==> src/rtl/alu_pkg.sv <==
// Shared opcodes, FSM state encoding and compare result codes for the ALU pipe.
package alu_pkg;

  localparam logic [3:0] OP_ADD  = 4'h0;
  localparam logic [3:0] OP_SUB  = 4'h1;
  localparam logic [3:0] OP_MUL  = 4'h2;
  localparam logic [3:0] OP_DIV  = 4'h3;
  localparam logic [3:0] OP_AND  = 4'h4;
  localparam logic [3:0] OP_OR   = 4'h5;
  localparam logic [3:0] OP_NAND = 4'h6;
  localparam logic [3:0] OP_NOR  = 4'h7;
  localparam logic [3:0] OP_NOP  = 4'h8;
  localparam logic [3:0] OP_EQ   = 4'h9;
  localparam logic [3:0] OP_GT   = 4'hA;
  localparam logic [3:0] OP_LT   = 4'hB;
  localparam logic [3:0] OP_SHR  = 4'hC;
  localparam logic [3:0] OP_SHL  = 4'hD;
  localparam logic [3:0] OP_SRA  = 4'hE;
  localparam logic [3:0] OP_ROR  = 4'hF;

  localparam logic [1:0] CMP_NONE = 2'd0;
  localparam logic [1:0] CMP_EQ   = 2'd1;
  localparam logic [1:0] CMP_GT   = 2'd2;
  localparam logic [1:0] CMP_LT   = 2'd3;

  // Unit tag order: {arith, logic, cmp, shift}
  localparam logic [3:0] UNIT_ARITH = 4'b1000;
  localparam logic [3:0] UNIT_LOGIC = 4'b0100;
  localparam logic [3:0] UNIT_CMP   = 4'b0010;
  localparam logic [3:0] UNIT_SHIFT = 4'b0001;

  typedef enum logic {IDLE, DIV} state_e;

endpackage

==> src/rtl/alu_div_seq.sv <==
// Iterative signed restoring divider: one quotient bit per cycle on magnitudes,
// sign applied combinationally on the final iteration.
module alu_div_seq #(
  parameter int unsigned WIDTH = 16
) (
  input  logic               CLK,
  input  logic               RST,
  input  logic               start,
  input  logic [WIDTH-1:0]   A,
  input  logic [WIDTH-1:0]   B,
  output logic               busy,
  output logic               done,
  output logic [2*WIDTH-1:0] quotient
);

  localparam int unsigned CW = $clog2(WIDTH);

  logic             busy_q;
  logic             neg_q;
  logic [CW-1:0]    cnt_q;
  logic [WIDTH-1:0] dvsr_q;
  logic [WIDTH-1:0] rem_q;
  logic [WIDTH-1:0] q_q;

  logic [WIDTH-1:0]   abs_a;
  logic [WIDTH-1:0]   abs_b;
  logic [WIDTH:0]     shifted;
  logic               ge;
  logic [WIDTH-1:0]   rem_nx;
  logic [WIDTH-1:0]   q_nx;
  logic [2*WIDTH-1:0] mag;

  always_comb begin
    abs_a   = A[WIDTH-1] ? ('0 - A) : A;
    abs_b   = B[WIDTH-1] ? ('0 - B) : B;
    shifted = {rem_q, q_q[WIDTH-1]};
    ge      = (shifted >= {1'b0, dvsr_q});
    // Remainder stays below the divisor, so the low WIDTH bits of the difference suffice
    rem_nx  = ge ? (shifted[WIDTH-1:0] - dvsr_q) : shifted[WIDTH-1:0];
    q_nx    = {q_q[WIDTH-2:0], ge};
    mag     = {{WIDTH{1'b0}}, q_nx};
  end

  assign busy     = busy_q;
  assign done     = busy_q && (cnt_q == CW'(WIDTH - 1));
  assign quotient = neg_q ? ('0 - mag) : mag;

  always_ff @(posedge CLK or negedge RST) begin
    if (!RST) begin
      busy_q <= 1'b0;
      neg_q  <= 1'b0;
      cnt_q  <= '0;
      dvsr_q <= '0;
      rem_q  <= '0;
      q_q    <= '0;
    end else if (start) begin
      busy_q <= 1'b1;
      neg_q  <= A[WIDTH-1] ^ B[WIDTH-1];
      cnt_q  <= '0;
      dvsr_q <= abs_b;
      rem_q  <= '0;
      q_q    <= abs_a;
    end else if (busy_q) begin
      rem_q <= rem_nx;
      q_q   <= q_nx;
      cnt_q <= cnt_q + CW'(1);
      if (done) begin
        busy_q <= 1'b0;
      end
    end
  end

endmodule

==> src/rtl/alu_pipe.sv <==
// Handshaked single-issue ALU: combinational units feed one registered result bus;
// divide runs on the iterative divider while the FSM sits in DIV.
module alu_pipe
  import alu_pkg::*;
#(
  parameter int unsigned WIDTH = 16
) (
  input  logic               CLK,
  input  logic               RST,
  input  logic               in_valid,
  output logic               in_ready,
  input  logic [WIDTH-1:0]   A,
  input  logic [WIDTH-1:0]   B,
  input  logic [3:0]         ALU_FUN,
  output logic               out_valid,
  input  logic               out_ready,
  output logic [2*WIDTH-1:0] res_out,
  output logic               arith_flag,
  output logic               logic_flag,
  output logic               cmp_flag,
  output logic               shift_flag,
  output logic               carry_out,
  output logic               overflow,
  output logic               div_by_zero,
  output logic               busy
);

  localparam int unsigned SHW = $clog2(WIDTH);
  localparam int unsigned RW  = 2 * WIDTH;
  localparam int unsigned M   = WIDTH - 1;
  localparam logic [SHW:0] W_AMT = (SHW + 1)'(WIDTH);

  state_e          state_q;
  logic            out_valid_q;
  logic [RW-1:0]   res_q;
  logic [3:0]      unit_q;
  logic            carry_q;
  logic            ovf_q;
  logic            dbz_q;

  logic [RW-1:0]   res_d;
  logic [3:0]      unit_d;
  logic            carry_d;
  logic            ovf_d;
  logic            dbz_d;

  logic [WIDTH:0]   add_s;
  logic [WIDTH:0]   sub_s;
  logic [RW-1:0]    a_ext;
  logic [RW-1:0]    b_ext;
  logic [RW-1:0]    prod;
  logic [SHW-1:0]   sh;
  logic [WIDTH-1:0] sra_w;
  logic [WIDTH-1:0] ror_w;

  logic            accept;
  logic            div_start;
  logic            div_busy;
  logic            div_done;
  logic [RW-1:0]   div_quot;

  assign in_ready  = RST && (state_q == IDLE) && (!out_valid_q || out_ready);
  assign accept    = in_valid && in_ready;
  assign div_start = accept && (ALU_FUN == OP_DIV) && (B != '0);

  assign sh    = B[SHW-1:0];
  assign add_s = {A[M], A} + {B[M], B};
  assign sub_s = {A[M], A} - {B[M], B};
  assign a_ext = {{WIDTH{A[M]}}, A};
  assign b_ext = {{WIDTH{B[M]}}, B};
  assign prod  = a_ext * b_ext;
  assign sra_w = $signed(A) >>> sh;
  // Shifting by the full width yields 0, so a zero rotate amount returns A unchanged
  assign ror_w = (A >> sh) | (A << (W_AMT - {1'b0, sh}));

  always_comb begin
    res_d   = '0;
    unit_d  = '0;
    carry_d = 1'b0;
    ovf_d   = 1'b0;
    dbz_d   = 1'b0;
    case (ALU_FUN)
      OP_ADD: begin
        unit_d  = UNIT_ARITH;
        res_d   = {{(WIDTH-1){add_s[WIDTH]}}, add_s};
        carry_d = (A[M] & B[M]) | ((A[M] | B[M]) & ~add_s[M]);
        ovf_d   = add_s[WIDTH] ^ add_s[M];
      end
      OP_SUB: begin
        unit_d  = UNIT_ARITH;
        res_d   = {{(WIDTH-1){sub_s[WIDTH]}}, sub_s};
        carry_d = (~A[M] & B[M]) | ((~A[M] | B[M]) & sub_s[M]);
        ovf_d   = sub_s[WIDTH] ^ sub_s[M];
      end
      OP_MUL: begin
        unit_d = UNIT_ARITH;
        res_d  = prod;
      end
      OP_DIV: begin
        unit_d = UNIT_ARITH;
        dbz_d  = (B == '0);
      end
      OP_AND:  begin unit_d = UNIT_LOGIC; res_d = {{WIDTH{1'b0}}, A & B};    end
      OP_OR:   begin unit_d = UNIT_LOGIC; res_d = {{WIDTH{1'b0}}, A | B};    end
      OP_NAND: begin unit_d = UNIT_LOGIC; res_d = {{WIDTH{1'b0}}, ~(A & B)}; end
      OP_NOR:  begin unit_d = UNIT_LOGIC; res_d = {{WIDTH{1'b0}}, ~(A | B)}; end
      OP_NOP:  begin unit_d = UNIT_CMP;   res_d = RW'(CMP_NONE); end
      OP_EQ: begin
        unit_d = UNIT_CMP;
        res_d  = (A == B) ? RW'(CMP_EQ) : '0;
      end
      OP_GT: begin
        unit_d = UNIT_CMP;
        res_d  = ($signed(A) > $signed(B)) ? RW'(CMP_GT) : '0;
      end
      OP_LT: begin
        unit_d = UNIT_CMP;
        res_d  = ($signed(A) < $signed(B)) ? RW'(CMP_LT) : '0;
      end
      OP_SHR:  begin unit_d = UNIT_SHIFT; res_d = {{WIDTH{1'b0}}, A >> sh}; end
      OP_SHL:  begin unit_d = UNIT_SHIFT; res_d = {{WIDTH{1'b0}}, A << sh}; end
      OP_SRA:  begin unit_d = UNIT_SHIFT; res_d = {{WIDTH{1'b0}}, sra_w};   end
      OP_ROR:  begin unit_d = UNIT_SHIFT; res_d = {{WIDTH{1'b0}}, ror_w};   end
      default: ;
    endcase
  end

  always_ff @(posedge CLK or negedge RST) begin
    if (!RST) begin
      state_q     <= IDLE;
      out_valid_q <= 1'b0;
      res_q       <= '0;
      unit_q      <= '0;
      carry_q     <= 1'b0;
      ovf_q       <= 1'b0;
      dbz_q       <= 1'b0;
    end else begin
      case (state_q)
        IDLE: begin
          if (div_start) begin
            state_q     <= DIV;
            out_valid_q <= 1'b0;
          end else if (accept) begin
            out_valid_q <= 1'b1;
            res_q       <= res_d;
            unit_q      <= unit_d;
            carry_q     <= carry_d;
            ovf_q       <= ovf_d;
            dbz_q       <= dbz_d;
          end else if (out_ready) begin
            out_valid_q <= 1'b0;
          end
        end
        DIV: begin
          if (div_done) begin
            state_q     <= IDLE;
            out_valid_q <= 1'b1;
            res_q       <= div_quot;
            unit_q      <= UNIT_ARITH;
            carry_q     <= 1'b0;
            ovf_q       <= 1'b0;
            dbz_q       <= 1'b0;
          end
        end
      endcase
    end
  end

  alu_div_seq #(.WIDTH(WIDTH)) u_div (
    .CLK      (CLK),
    .RST      (RST),
    .start    (div_start),
    .A        (A),
    .B        (B),
    .busy     (div_busy),
    .done     (div_done),
    .quotient (div_quot)
  );

  assign out_valid   = out_valid_q;
  assign res_out     = res_q;
  assign arith_flag  = unit_q[3];
  assign logic_flag  = unit_q[2];
  assign cmp_flag    = unit_q[1];
  assign shift_flag  = unit_q[0];
  assign carry_out   = carry_q;
  assign overflow    = ovf_q;
  assign div_by_zero = dbz_q;
  assign busy        = div_busy;

endmodule

==> config.mk <==
export PLATFORM = ihp-sg13g2
export DESIGN_NAME = alu_pipe
export DESIGN_NICKNAME = d
export VERILOG_FILES = /design/src/rtl/alu_pkg.sv /design/src/rtl/alu_div_seq.sv /design/src/rtl/alu_pipe.sv
export SDC_FILE = /design/constraint.sdc
export NUM_CORES = 1
export LEC_CHECK = 0
export BUFFER_PORTS_ARGS = -buffer_cell sg13g2_buf_2
export CORE_MARGIN = 20
export CORE_UTILIZATION = 37
export CTS_BUF_LIST = sg13g2_buf_4 sg13g2_buf_8
export DETAILED_ROUTE_END_ITERATION = 8
export PLACE_DENSITY = 0.62
export SYNTH_ARGS = -nofsm -noshare
export SYNTH_HDL_FRONTEND = slang
export SYNTH_HIERARCHICAL = 1
export SYNTH_SLANG_ARGS = --single-unit
==> constraint.sdc <==
create_clock -name CLK -period 4.4 [get_ports CLK]
set_input_delay 0.66 -clock CLK [delete_from_list [all_inputs] [get_ports CLK]]
set_output_delay 0.66 -clock CLK [all_outputs]
set_load 0.02 [all_outputs]
======== Word-level counts from Yosys, hierarchy flattened ========
Cells that the tools add are included.
operators by class
  multipliers ............................. 1
  bitwise logic cells ..................... 19
  equal/unequal tests ..................... 21
  muxes and demuxes ....................... 46
  order comparisons ....................... 3
  reductions and logical operators ........ 18
  shift operators ......................... 4
  add/sub/neg operators ................... 8
operators with widths
  cell                                                                 count
  32-bit case mux with 14 select lines                                 1
  32-bit two-way mux                                                   4
  16-bit two-way mux                                                   7
  32-bit case mux with 2 select lines                                  1
  4-bit == test, second input constant                                 9
  16-bit by 16-bit multiplier with 32-bit output                       1
  16-bit NOT                                                           2
  16-bit bitwise OR                                                    2
  1-bit by 16-bit subtractor with 16-bit output, first input constant  2
  4-bit two-way mux                                                    5
  16-bit by 16-bit adder with 17-bit output                            1
  17-bit by 16-bit >= comparator with 1-bit output                     1
  1-bit two-way mux                                                    17
  1-bit by 16-bit subtractor with 17-bit output, first input constant  1
  16-bit by 16-bit subtractor with 17-bit output                       1
  16-bit bitwise AND                                                   1
  16-bit == test                                                       1
  4-bit by 3-bit == test with 1-bit output, second input constant      4
  16-bit greater-than comparator                                       1
  16-bit logical NOT                                                   1
  16-bit less-than comparator                                          1
  4-bit case mux with 4 select lines                                   1
  16-bit nonzero test                                                  1
  4-bit OR reduction                                                   4
  26 further kinds                                                     50
word-level totals
  output and inout port bits .............. 42
  register bits after elaboration ......... 95
  word-level logic and storage cells ...... 133
  bits of input ports ..................... 40

======== Longest topological paths before layout ========
Gate-level depths: netlist of the first run.
  word-level depth ........................ 8
  mapped depth ............................ 35
  gate-level depth less buffers ........... 27

======== Hierarchy ========
The synthesis of the first run kept the hierarchy.
modules (own cells, without submodules)
  module       seq. area each (sq um)  area an instance (sq um)  cells each  instances
  alu_pipe     2008.5                  33767.0                   3237        1
  alu_div_seq  2645.4                  7553.2                    553         1

======== Worst setup path after synthesis of the first run ========
Ideal clock, no wire load.
  path kind ............................... input-to-reg
  from .................................... input A[1]
  to ...................................... register res_q[28] (netlist: res_out[28])
  library setup time ...................... 0.127 ns
  arrival ................................. 4.090 ns
  data required time ...................... 4.273 ns
  stages on the path ...................... 31
  setup slack ............................. 0.183 ns
  path buffers ............................ 5
  cells stage by stage .................... buf_8 > buf_8 > nand4_1 > and2_1 > buf_1 > xnor2_1 > xnor2_1 > buf_8 > xor2_1 > xnor2_1 > mux2_1 > a21o_1 > a221oi_1 > o21ai_1 > o21ai_1 > a21oi_2 > a21o_2 > nand4_1 > a221oi_1 > o21ai_1 > nand2_1 > a21o_1 > a221oi_1 > nor3_2 > o21ai_1 > buf_2 > a21oi_1 > o21ai_1 > a21oi_2 > xor2_1 > o21ai_1
between the ends
  cells in the longest elaborated chain, start to end .. 5
  elaborated cells between the ends (all ways) .. 7
  those cells by class .................... 2 x add/sub; 1 x mul; 4 x mux
ends and longest elaborated chain
  item                                                                          RTL line         text
  from (decl)                                                                   alu_pipe.sv:12   input logic [WIDTH-1:0] A,
  16-bit by 16-bit multiplier with 32-bit output, or another cell as far along  alu_pipe.sv:71   assign prod = a_ext * b_ext;
  32-bit case mux with 14 select lines (*)                                      alu_pipe.sv:82   case (ALU_FUN)
  32-bit two-way mux (*)                                                        alu_pipe.sv:143  end else if (accept) begin
  32-bit two-way mux (*)                                                        alu_pipe.sv:140  if (div_start) begin
  32-bit case mux with 2 select lines (*)                                       alu_pipe.sv:138  case (state_q)
  to (signal assigned)                                                          alu_pipe.sv:145  res_q <= res_d;
  to (signal assigned)                                                          alu_pipe.sv:158  res_q <= div_quot;
  to (decl)                                                                     alu_pipe.sv:35   logic [RW-1:0] res_q;
Every way passes the cells marked *; elsewhere a longest branch is shown, timed or not. The select of a mux whose other input is x is not followed.
A chain may end at the register's enable or synchronous reset.

======== Final worst setup path of the first run ========
  from .................................... input A[1]
  to ...................................... register res_q[12] (netlist: res_out[12])
between the ends
  cells in the longest elaborated chain, start to end .. 6
  elaborated cells between the ends (all ways) .. 12
  those cells by class .................... 2 x add/sub; 1 x mul; 4 x shift; 4 x mux; 1 x bitwise
ends and longest elaborated chain
  item                                                                                                    RTL line
  parallel branches: the longest is 2 deep, another holds 16-bit by 16-bit multiplier with 32-bit output  --
  32-bit case mux with 14 select lines (*)                                                                alu_pipe.sv:82
  32-bit two-way mux (*)                                                                                  alu_pipe.sv:143
  32-bit two-way mux (*)                                                                                  alu_pipe.sv:140
  32-bit case mux with 2 select lines (*)                                                                 alu_pipe.sv:138
Every way passes the cells marked *. The select of a mux whose other input is x is not followed.

==> impl_summary.txt, run 1 <==
----------------------------------------------------
[GRT]
  Gr usage total ... 0.102
  Initial antenna violation count ... 0
  Wire length of the first global-routing pass ... 172000 µm
  Busiest grt layer ... Metal2
  Pin count of the biggest net entering global routing ... 17
  Leftover overflow at the end of global routing ... 0
  Vias in the first global route ... 25800
  Metal3 track demand over resource in global routing ... 0.161
  Global Route Metal2 Usage ... 0.253
  GR Util Metal4 ... 0.00362

[Placement]
  Post-detailed-placement half-perimeter wirelength ... between 90000 and 100000 µm
  Placed inst area ... 46400 µm²
  Dpl ws ... -0.319 ns
  RD Place Congestion ... approximately 0.53
  Buffers added on ports ... 81
  Placed cell count ... 4491

[Drt]
  Number of routed nets with antenna violations ... 0
  Via count ... between 20000 and 30000
  Final WL ... around 110000 µm
  Per-cell routed wire length ... roughly 25 µm
  DRC ... 0
  Initial detailed-routing violation count ... 1787
  Pre-Repair DR Iteration Count ... 5
  Vias per std cell ... slightly above 6

[STA]
  # setup viols final ... 2
  Max-fanout violation count ... 1
  Relative slew slack ... 0.796
  Worst setup margin ... -0.196 ns
  Minimum clock period ... between 4 and 5 ns
  Final Max Tran Viols ... 0
  Smallest hold slack ... 0.282 ns
  Slew at the pin closest to its max-slew limit ... 0.511 ns
  Total Neg Setup Slack ... -0.211 ns
  Post-route fraction of the period consumed by the critical path ... 1.04
  Final worst clock skew ... roughly 0.0060 ns
  Unrepaired setup endpoints after global routing ... yes
  Fmax achieved ... about 0.22 GHz
  Final hold violation count ... 0

[Synthesis]
  Cells taking the most area after synthesis ... sg13g2_xnor2_1 (17%), sg13g2_dfrbpq_1 (11%), sg13g2_nand2_1 (10%)
  Top cell type's share of synthesized area ... 0.169
  Post-synthesis compound-gate area fraction ... 0.234
  Avg Inst Size Synth ... roughly 11 µm²
  Commonest cells in the netlist ... sg13g2_nand2_1 (587), sg13g2_xnor2_1 (480), sg13g2_o21ai_1 (418), sg13g2_nor2_1 (340), sg13g2_a21oi_1 (308)
  Primary FF master, synth ... sg13g2_dfrbpq_1
  Leading cell type by number of instances after synthesis ... sg13g2_nand2_1
  Netlist Area Pre-Place ... just over 40000 µm²
  Most area-hungry cell type in the Yosys netlist ... sg13g2_xnor2_1
  Fraction of synthesized cell area in xor and xnor cells ... 0.224
  Distinct cells, synth ... 39
  Warning count from the yosys run ... 4
  Number of instances in the synthesized netlist ... approximately 3800
  Share of synthesized area spent on multiplexers ... 0.0208
  Flip-flop and latch count after synthesis ... 95
  Synth Net Count ... between 3000 and 4000
  Largest family of logic cells by synthesized area ... simple AND/OR/NAND/NOR gates
  Register area share after synthesis ... 0.113
  Simple-gate portion of the synthesized area ... 0.303

[Setup path]
  Setup slack of the most critical reg-to-reg path ... between 1 and 1.5 ns
  Endpoint of the worst register-to-register path ... res_out[23]
  Critical path launch point type ... input pin
  Highest-delay cell along the critical path ... sg13g2_xnor2_1
  Crit end category ... flip-flop
  Critical-path maximum fanout ... 8
  R2r worst-path depth ... 13
  Class of the most critical setup path ... in -> reg
  CP max stage delay ... 0.24 ns
  Cell type with the highest occurrence count on the critical path ... sg13g2_buf_1
  Data arrival, critical path ... 4.72 ns
  Reg-to-reg critical path startpoint ... u_div/dvsr_q[3]
  Required time of the critical path ... 4.53 ns

[Cells and area]
  Combined flip-flop and latch cell area ... approximately 4700 µm²
  Final antenna diode count ... 0
  Nets ... roughly 4600
  Share of final-layout standard cells stronger than drive strength 1 ... 0.0736
  Non-filler instance count after layout ... between 4000 and 5000
  Multi-input gate area in the final layout ... approximately 33000 µm²
  P&R area growth vs syn ... 16.5%
  Final std cell area, no fill ... ~48000 µm²
  Filler cell count ... roughly 7300
  Post-layout utilization of the core ... 0.439

[Power]
  Peak VDD IR ... ~24000 µV
  Leakage power summed over all cells ... between 4000 and 5000 nW
  Total power consumption of the routed design ... approximately 14 mW
  Power density relative to cell area ... 299 nW/µm²

[Die]
  Placeable core area ... approximately 110000 µm²
  Cell row count ... 87
  Height of the chip ... between 300 and 400 µm
  Tap cells ... 0
  Top Ports ... just over 80
  Effective utilization at floorplan ... 0.377
  Horiz. Die Dim ... 374 µm
  Floorplan die area ... between 100000 and 150000 µm²

[Hold path]
  Tightest Hold Check Type ... reg -> reg
  End point of the worst hold path ... res_out[18]
  Hold Path Cell Cnt ... 2
  Launch instance of the worst min-delay path ... res_out[18]

[Clocking]
  Clock latency on the worst-skew pair ... 0.24 ns
  Clock root buffer ... sg13g2_buf_8
  CTS tree ... done
  Clk buf depth ... 2
  Number of buffers created by CTS ... 17
  Clock transition at the registers of the reported paths ... about 0.030 ns
  CTS Hold Buffers Added ... 0
  Deepest level of the CTS H-tree ... 4
  Sink Count ... 95

[Outcome]
  Status ... complete, but fails checks
  Violated checks ... fanout limit, setup timing

[Run]
  Maximum Capacitance Violations ... 0

----------------------------------------------------
==> layout make-up <==
| cell class | instances | share of cell area |
|---|---|---|
| inverter | 155 | 0.0176 |
| timing repair buffer | 1147 | 0.199 |
| multi-input combinational | 3178 | 0.678 |
| sequential | 95 | 0.0966 |
| clock inverter | 1 | 0.000113 |
| clock buffer | 17 | 0.00833 |
==> state kept, by name, summed over array words and instances, names as in the netlist <==
name          count
carry_out         1
div_by_zero       1
out_valid         1
overflow          1
res_out          32
state_q           1
u_div/busy        1
u_div/cnt_q       4
u_div/dvsr_q     16
u_div/neg_q       1
u_div/q_q        16
u_div/rem_q      16
unit_q            4
==> layer usage <==
metal | share of wire | routed length (µm)
Metal5 | 0.0010 | 115
Metal2 | 0.49 | 55800
Metal4 | 0.071 | 8040
Metal3 | 0.43 | 49100
==> timing repair <==
action	CTS	global route
setup buffers	15	71
gates resized for setup	4	131
gates cloned	0	0
pin swaps	18	110
setup endpoints to repair	5	21
==> worst max path at each step <==
stage	startpoint	to	slack, ns	cells after the start
floorplan	A[1]	res_out[28]	0.18	31
global placement	A[2]	res_out[27]	-0.31	33
detailed placement	A[2]	res_out[28]	-0.32	31
CTS	B[1]	res_out[28]	0.001	32
global route	A[1]	res_out[12]	-0.41	38
finish	A[1]	res_out[12]	-0.20	38
==> cells by family after synthesis <==
logic type | Yosys count
and+or+nand+nor | 1527
buffers and inverters | 517
DFF | 95
xor gates and xnor gates | 639
muxes | 44
AOI/OAI and AO/OA | 968
==> critical path, delay by kind of cell <==
| kind | cells | cell delay [ns] |
|---|---|---|
| AOI/OAI and AO/OA | 8 | 1.18 |
| xor gates and xnor gates | 5 | 0.89 |
| buffers and inverters | 22 | 1.69 |
| and+or+nand+nor | 3 | 0.29 |
==> where the power goes <==
group          total (mW)  switching (mW)  internal (mW)
combinational        11.9            6.58           5.36
clock               0.500           0.215          0.282
sequential           1.94           0.239           1.70
total                14.4            7.03           7.34
==> cell usage in the layout, fill, tap and decap left out, types with 2 or more instances in the layout <==
master	count
sg13g2_nor4_1	16
sg13g2_dfrbpq_1	95
sg13g2_nand2b_1	83
sg13g2_nor2_1	328
sg13g2_buf_1	918
sg13g2_mux4_1	3
sg13g2_buf_4	23
sg13g2_inv_2	3
sg13g2_xor2_1	159
sg13g2_nor2_2	13
sg13g2_or4_1	5
sg13g2_nor3_1	74
sg13g2_nor2b_1	53
sg13g2_nand2_1	569
sg13g2_xnor2_1	480
sg13g2_a221oi_1	74
sg13g2_buf_16	2
sg13g2_buf_8	63
sg13g2_or3_1	12
sg13g2_nand2_2	27
sg13g2_buf_2	158
sg13g2_and4_1	10
sg13g2_and2_1	94
sg13g2_o21ai_1	418
sg13g2_or2_1	85
sg13g2_nand3_1	82
sg13g2_inv_1	153
sg13g2_nor2b_2	3
sg13g2_mux2_1	41
sg13g2_a22oi_1	74
sg13g2_and3_1	18
sg13g2_nor3_2	5
sg13g2_a21o_1	87
sg13g2_nand4_1	40
sg13g2_a21oi_2	35
sg13g2_and2_2	3
sg13g2_a21oi_1	279
sg13g2_nand3b_1	5
(Power assumes the default switching activity.)
==> run 2, diff against run 1 <==
- BUFFER_PORTS_ARGS: -buffer_cell sg13g2_buf_2 -> not set
- DONT_BUFFER_PORTS: not set -> 1
- PLACE_DENSITY: 0.62 -> 0.61
==> run 2 against run 1 <==
The run ends with fanout limit unresolved. Flip-flop and latch count did not move. Clock power rose by 1%. Worst hold slack improved by 0.038 ns. Non-clock buffer count fell by 820. Routed wire length fell by 5.4%. Via count fell by 8.9%. Largest cell class unchanged. Highest routed layer unchanged.
==> impl_summary.txt, run 2 (synthesis results as in run 1) <==
----------------------------------------------------
[Placement]
  Dpl ws ... -0.0668 ns (+0.252 ns)
  Buffers added on ports ... 0 (-100%)
  Post-detailed-placement half-perimeter wirelength ... 79800 µm (-16%)
  RD Place Congestion ... 0.516 (-3.3%)

[Cells and area]
  Final antenna diode count ... 0 (unchanged)
  Post-layout utilization of the core ... 0.372 (-0.0672)
  Most common cell after layout, fill and taps aside ... sg13g2_nand2_1
  P&R area growth vs syn ... -1.30%
  Number of flip-flops under the largest register name ... 32 (unchanged)
  Share of final-layout standard cells stronger than drive strength 1 ... 0.0215 (-0.0521)
  Highest-count cells in the layout ignoring fill and taps ... sg13g2_nand2_1 (580), sg13g2_xnor2_1 (480), sg13g2_o21ai_1 (418)
  Filler cell count ... 7462 (+2.9%)
  Nets ... 3814 (-18%)

[Setup path]
  Reg-to-reg critical path startpoint ... state_q
  Cell type with the highest occurrence count on the critical path ... sg13g2_o21ai_1
  Setup slack of the most critical reg-to-reg path ... 1.18 ns (-0.26 ns)
  Endpoint of the worst register-to-register path ... res_out[12]
  Crit end category ... flip-flop
  Required time of the critical path ... 4.51 ns (-0.02 ns)
  CP max stage delay ... 0.21 ns (-0.03 ns)
  Class of the most critical setup path ... in -> reg
  Data arrival, critical path ... 4.26 ns (-0.46 ns)
  R2r worst-path depth ... 13 (unchanged)
  Highest-delay cell along the critical path ... sg13g2_nand2b_1
  Critical path launch point type ... input pin
  Critical-path maximum fanout ... 41 (+33)

[Clocking]
  Clock latency on the worst-skew pair ... 0.24 ns (about the same)
  Deepest level of the CTS H-tree ... 4 (unchanged)
  Clock transition at the registers of the reported paths ... 0.03 ns (about the same)
  Clk buf depth ... 2 (unchanged)
  Sink Count ... 95 (unchanged)
  CTS Hold Buffers Added ... 0 (unchanged)
  Clock root buffer ... sg13g2_buf_8
  Number of buffers created by CTS ... 17 (unchanged)
  CTS tree ... done

[Die]
  Horiz. Die Dim ... 374 µm (unchanged)
  Effective utilization at floorplan ... 0.377 (unchanged)
  Tap cells ... 0 (unchanged)
  Floorplan die area ... 140000 µm² (unchanged)
  Height of the chip ... 374 µm (unchanged)
  Top Ports ... 82 (unchanged)
  Placeable core area ... 110000 µm² (unchanged)
  Cell row count ... 87 (unchanged)

[GRT]
  Vias in the first global route ... 23600 (-8.4%)
  Pin count of the biggest net entering global routing ... 102 (+85)
  GR Util Metal4 ... 0.00449 (+0.000874)
  Global Route Metal2 Usage ... 0.230 (-0.0226)
  Leftover overflow at the end of global routing ... 0 (unchanged)
  Initial antenna violation count ... 0 (unchanged)
  Wire length of the first global-routing pass ... 162000 µm (-5.5%)
  Metal3 track demand over resource in global routing ... 0.161 (about the same)
  Gr usage total ... 0.0974 (-0.00464)
  Busiest grt layer ... Metal2

[STA]
  Final worst clock skew ... 0.00739 ns (+0.00142 ns)
  Final Max Tran Viols ... 0 (unchanged)
  Minimum clock period ... 4.15 ns (-0.450 ns)
  Fmax achieved ... 0.241 GHz (+11%)
  Worst setup margin ... 0.254 ns (+0.450 ns)
  Total Neg Setup Slack ... 0 ns (+0.211 ns)
  Max-fanout violation count ... 1 (unchanged)
  Relative slew slack ... 0.744 (-0.0522)
  Smallest hold slack ... 0.320 ns (+0.0381 ns)
  Unrepaired setup endpoints after global routing ... yes
  # setup viols final ... 0 (-2)
  Final hold violation count ... 0 (unchanged)
  Slew at the pin closest to its max-slew limit ... 0.642 ns (+0.131 ns)
  Post-route fraction of the period consumed by the critical path ... 0.942 (-0.102)

[Drt]
  Vias per std cell ... 6.72 (+11%)
  Number of routed nets with antenna violations ... 0 (unchanged)
  Initial detailed-routing violation count ... 1840 (+3.0%)
  Final WL ... 107000 µm (-5.4%)
  Wire length on Metal4 ... 7900 µm (-1.8%)
  Wire length the detailed router placed on Metal2 ... 50100 µm (-10%)
  Metal3 wire length ... 48600 µm (-1.1%)
  Pre-Repair DR Iteration Count ... 7 (+2)
  Per-cell routed wire length ... 28.3 µm (+15%)
  DRC ... 0 (unchanged)
  Via count ... 25400 (-8.9%)

[Power]
  Peak VDD IR ... 19700 µV (-19%)
  Total power consumption of the routed design ... 12.4 mW (-14%)
  Leakage power summed over all cells ... 4420 nW (+9.8%)
  Power density relative to cell area ... 304 nW/µm² (+1.8%)

[Outcome]
  Status ... complete, but fails checks
  Violated checks ... fanout limit

[Hold path]
  Launch instance of the worst min-delay path ... u_div/neg_q
  End point of the worst hold path ... u_div/neg_q
  Tightest Hold Check Type ... reg -> reg
  Hold Path Cell Cnt ... 2 (unchanged)

[Run]
  Maximum Capacitance Violations ... 0 (unchanged)

----------------------------------------------------
-- run 2: worst max-delay path by stage --
stage	slack, ns	cells after the start	startpoint	endpoint
2_1_floorplan	0.18	31	A[1]	res_out[28]
3_3_place_gp	-0.05	30	B[1]	res_out[30]
3_5_place_dp	-0.07	32	B[1]	res_out[29]
4_1_cts	0.21	33	B[3]	res_out[29]
5_1_grt	-0.17	29	B[1]	res_out[28]
6_report	0.25	29	B[6]	res_out[28]
-- run 2: critical path, delay by kind of cell --
family | cells | cell delay, ns
buffers and inverters | 2 | 0.25
and+or+nand+nor | 6 | 0.65
AOI/OAI and AO/OA | 18 | 2.27
xor gates and xnor gates | 2 | 0.30
muxes | 1 | 0.13
-- run 2: where the power goes --
| group | switching (mW) | internal (mW) | total, mW |
|---|---|---|---|
| clock network | 0.219 | 0.282 | 0.505 |
| logic | 5.80 | 4.05 | 9.85 |
| registers | 0.350 | 1.70 | 2.05 |
| total | 6.37 | 6.03 | 12.4 |
-- run 2: repair_timing --
item,4_1_cts,5_1_grt
setup buffers,0,15
hold endpoints to repair,0,0
endpoints found under the setup margin,0,8
resized for setup,0,26
-- run 2: layout make-up --
cell class / instances / area [µm²] / share of cell area
clock inverter: 1 / 5.44 / 0.000133
clock buffer: 17 / 401 / 0.00983
sequential: 95 / 4650 / 0.114
timing repair buffer: 327 / 2440 / 0.0597
multi-input combinational: 3178 / 32400 / 0.795
inverter: 155 / 851 / 0.0209
-- run 2: stage by stage --
step	instance area [µm²]	instances
2_1_floorplan	41300	3790
3_3_place_gp	40200	3741
3_5_place_dp	40200	3741
4_1_cts	40600	3759
5_1_grt	40800	3773
6_report	40800	3773
-- run 2: routing by layer --
| metal | vias to the layer above | part of all wire |
|---|---|---|
| Metal4 | 26 | 0.074 |
| Metal1 | 12600 | - |
| Metal2 | 11800 | 0.47 |
| Metal5 | - | 0.0038 |
| Metal3 | 947 | 0.45 |
==> run 3, diff against run 2 <==
- ABC_AREA: not set -> 1
- PLACE_DENSITY: 0.61 -> not set
- PLACE_DENSITY_LB_ADDON: not set -> 0.2
==> run 3 against run 2 <==
The run still ends with fanout limit unresolved. Via count shrank 13%. Maximum frequency grew 2.6%. Sequential share of layout area rose by 1.4 points. Utilization down 0.63 points. Register-to-register slack worse by 0.34 ns. Setup slack improved by 0.11 ns. First-iteration DRC count fell by 38%. Count of clock-buffer cells in the layout stayed put. Global-route usage increased by 0.11 points. Critical path type unchanged. Highest routed layer unchanged.
==> impl_summary.txt, run 3 <==
----------------------------------------------------
[GRT]
  Pin count of the biggest net entering global routing ... 97 (-4.9%)
  Vias in the first global route ... 21200 (-10%)
  Gr usage total ... 0.0985 (+0.00110)
  Leftover overflow at the end of global routing ... 0 (unchanged)
  Wire length of the first global-routing pass ... 146000 µm (-10%)
  Initial antenna violation count ... 0 (unchanged)

[Run]
  Maximum Capacitance Violations ... 0 (unchanged)

[Synthesis]
  Flip-flop and latch count after synthesis ... 95 (unchanged)
  Synth Net Count ... 3603 (-5.9%)
  Number of instances in the synthesized netlist ... 3563 (-6.0%)
  Distinct cells, synth ... 35 (-10%)
  Leading cell type by number of instances after synthesis ... sg13g2_nand2_1
  Commonest cells in the netlist ... sg13g2_nand2_1 (588), sg13g2_inv_1 (409), sg13g2_nor2_1 (378), sg13g2_xnor2_1 (321), sg13g2_a21oi_1 (310)
  Register area share after synthesis ... 0.125 (+0.0126)
  Netlist Area Pre-Place ... 37200 µm² (-10%)
  Cells taking the most area after synthesis ... sg13g2_xnor2_1 (13%), sg13g2_dfrbpq_1 (13%), sg13g2_nand2_1 (11%)
  Most area-hungry cell type in the Yosys netlist ... sg13g2_xnor2_1
  Warning count from the yosys run ... 4 (unchanged)
  Primary FF master, synth ... sg13g2_dfrbpq_1
  Top cell type's share of synthesized area ... 0.125 (-0.0433)
  Avg Inst Size Synth ... 10.4 µm² (-4.3%)

[Cells and area]
  Number of flip-flops under the largest register name ... 32 (unchanged)
  Most common cell after layout, fill and taps aside ... sg13g2_nand2_1
  Highest-count cells in the layout ignoring fill and taps ... sg13g2_nand2_1 (587), sg13g2_inv_1 (410), sg13g2_nor2_1 (378)
  Non-filler instance count after layout ... 3506 (-7.1%)
  Share of final-layout standard cells stronger than drive strength 1 ... 0.0339 (+0.0125)
  Nets ... 3547 (-7.0%)
  P&R area growth vs syn ... -2.29%
  Final antenna diode count ... 0 (unchanged)
  Final std cell area, no fill ... 36300 µm² (-11%)

[Clocking]
  Number of buffers created by CTS ... 17 (unchanged)
  CTS Hold Buffers Added ... 0 (unchanged)
  CTS tree ... done
  Deepest level of the CTS H-tree ... 4 (unchanged)
  Clk buf depth ... 2 (unchanged)
  Clock latency on the worst-skew pair ... 0.24 ns (about the same)
  Sink Count ... 95 (unchanged)
  Clock transition at the registers of the reported paths ... 0.03 ns (about the same)
  Clock root buffer ... sg13g2_buf_8

[Outcome]
  Violated checks ... fanout limit
  Status ... complete, but fails checks

[STA]
  Final worst clock skew ... 0.00464 ns (-0.00275 ns)
  Final Max Tran Viols ... 0 (unchanged)
  Max-fanout violation count ... 1 (unchanged)
  Post-route fraction of the period consumed by the critical path ... 0.918 (-0.0240)
  Slew at the pin closest to its max-slew limit ... 0.718 ns (+0.0753 ns)
  Relative slew slack ... 0.714 (-0.0300)
  Total Neg Setup Slack ... 0 ns (unchanged)
  Unrepaired setup endpoints after global routing ... yes
  Final hold violation count ... 0 (unchanged)
  Minimum clock period ... 4.04 ns (-0.106 ns)
  # setup viols final ... 0 (unchanged)
  Fmax achieved ... 0.248 GHz (+2.6%)

[Die]
  Placeable core area ... 99400 µm² (-9.4%)
  Floorplan die area ... 127000 µm² (-9.0%)
  Top Ports ... 82 (unchanged)
  Cell row count ... 83 (-4.6%)
  Horiz. Die Dim ... 357 µm (-4.6%)
  Height of the chip ... 357 µm (-4.6%)
  Effective utilization at floorplan ... 0.374 (-0.00264)
  Tap cells ... 0 (unchanged)

[Setup path]
  Data arrival, critical path ... 4.16 ns (-0.10 ns)
  Class of the most critical setup path ... in -> reg
  R2r worst-path depth ... 31 (+18)
  Highest-delay cell along the critical path ... sg13g2_xor2_1
  Critical-path maximum fanout ... 20 (-51%)
  Required time of the critical path ... 4.52 ns (about the same)
  Crit end category ... flip-flop
  Cell type with the highest occurrence count on the critical path ... sg13g2_nand2_2
  Critical path launch point type ... input pin
  CP max stage delay ... 0.17 ns (-0.04 ns)
  Setup slack of the most critical reg-to-reg path ... 0.84 ns (-0.34 ns)

[Placement]
  Placed inst area ... 35800 µm² (-11%)
  Placed cell count ... 3476 (-7.1%)
  Post-detailed-placement half-perimeter wirelength ... 78800 µm (-1.2%)
  RD Place Congestion ... 0.556 (+7.8%)
  Buffers added on ports ... 0 (unchanged)

[Drt]
  Final WL ... 98100 µm (-8.2%)
  Via count ... 21900 (-13%)
  Per-cell routed wire length ... 28.0 µm (-1.2%)
  Vias per std cell ... 6.26 (-6.9%)
  DRC ... 0 (unchanged)
  Number of routed nets with antenna violations ... 0 (unchanged)
  Pre-Repair DR Iteration Count ... 5 (-2)
  Initial detailed-routing violation count ... 1133 (-38%)

[Hold path]
  Hold Path Cell Cnt ... 2 (unchanged)
  Tightest Hold Check Type ... reg -> reg

----------------------------------------------------
==> run 3: cell count changes after synthesis, moves of 57 or more <==
cell / change
sg13g2_inv_1: +257
sg13g2_xnor2_1: -159
sg13g2_buf_1: -142
sg13g2_o21ai_1: -137
sg13g2_xor2_1: +85
sg13g2_nand3_1: +77
sg13g2_or2_1: -77
sg13g2_nand2_2: +57
==> run 3: cells by family (layout without fill, tap and decap cells) <==
| group | after synthesis | after routing | share of synthesized area |
|---|---|---|---|
| muxes | 6 | 6 | 0.00293 |
| buffers and inverters | 611 | 554 | 0.119 |
| and+or+nand+nor | 1553 | 1553 | 0.340 |
| AOI/OAI and AO/OA | 733 | 733 | 0.192 |
| xor gates and xnor gates | 565 | 565 | 0.221 |
| DFF | 95 | 95 | 0.125 |
==> run 3: metrics by stage <==
step | hold WS [ns] | util | setup slack (ns)
final | 0.296 | 0.365 | 0.360
after global routing | 0.318 | 0.365 | -0.00231
after CTS | 0.295 | 0.365 | 0.346
after detailed placement | 0.286 | 0.360 | 0.0856
after global placement | 0.283 | 0.360 | 0.111
after floorplan | 0.268 | - | 0.467
==> run 3: path summary, 6_finish.rpt <==
| path | to | start |
|---|---|---|
| worst max register to register | res_out[30] | u_div/dvsr_q[0] |
| min in group asynchronous | res_out[6] | RST |
| worst max-delay path | res_out[30] | B[6] |
| worst min register to register | u_div/rem_q[13] | u_div/rem_q[13] |
| worst min-delay path | u_div/rem_q[13] | u_div/rem_q[13] |
| max in group asynchronous | u_div/rem_q[13] | RST |
==> run 3: layer usage <==
| layer | routed length, µm | vias to the layer above | track usage | part of all wire |
|---|---|---|---|---|
| Metal5 | 127 | - | 0 | 0.0013 |
| Metal4 | 4920 | 16 | 0.00463 | 0.050 |
| Metal3 | 46100 | 574 | 0.169 | 0.47 |
| Metal2 | 47000 | 10100 | 0.226 | 0.48 |
| Metal1 | - | 11200 | - | - |
==> run 3: cell type report <==
cell class              count  area, µm²
inverters                 422       2330
repair buffers            114        836
multi-input cells        2857      28100
clock buffers              17        401
fillers                  6937      63100
clock inverters             1       5.44
flip-flops and latches     95       4650
==> run 3: what timing repair did <==
action                                  4_1_cts  5_1_grt
setup buffers                                 0       12
gates resized for setup                       0        1
endpoints found under the setup margin        0        4
==> run 3: worst max-delay path: cells and delay by family <==
kind | cells | cell delay, ns
xor+xnor | 12 | 1.85
buf+inv | 1 | 0.10
simple gates | 24 | 1.55
Power of run 3 is left out: the tool's default activity adds up to more than one toggle a clock period on the data nets, which glitch-free logic cannot reach.
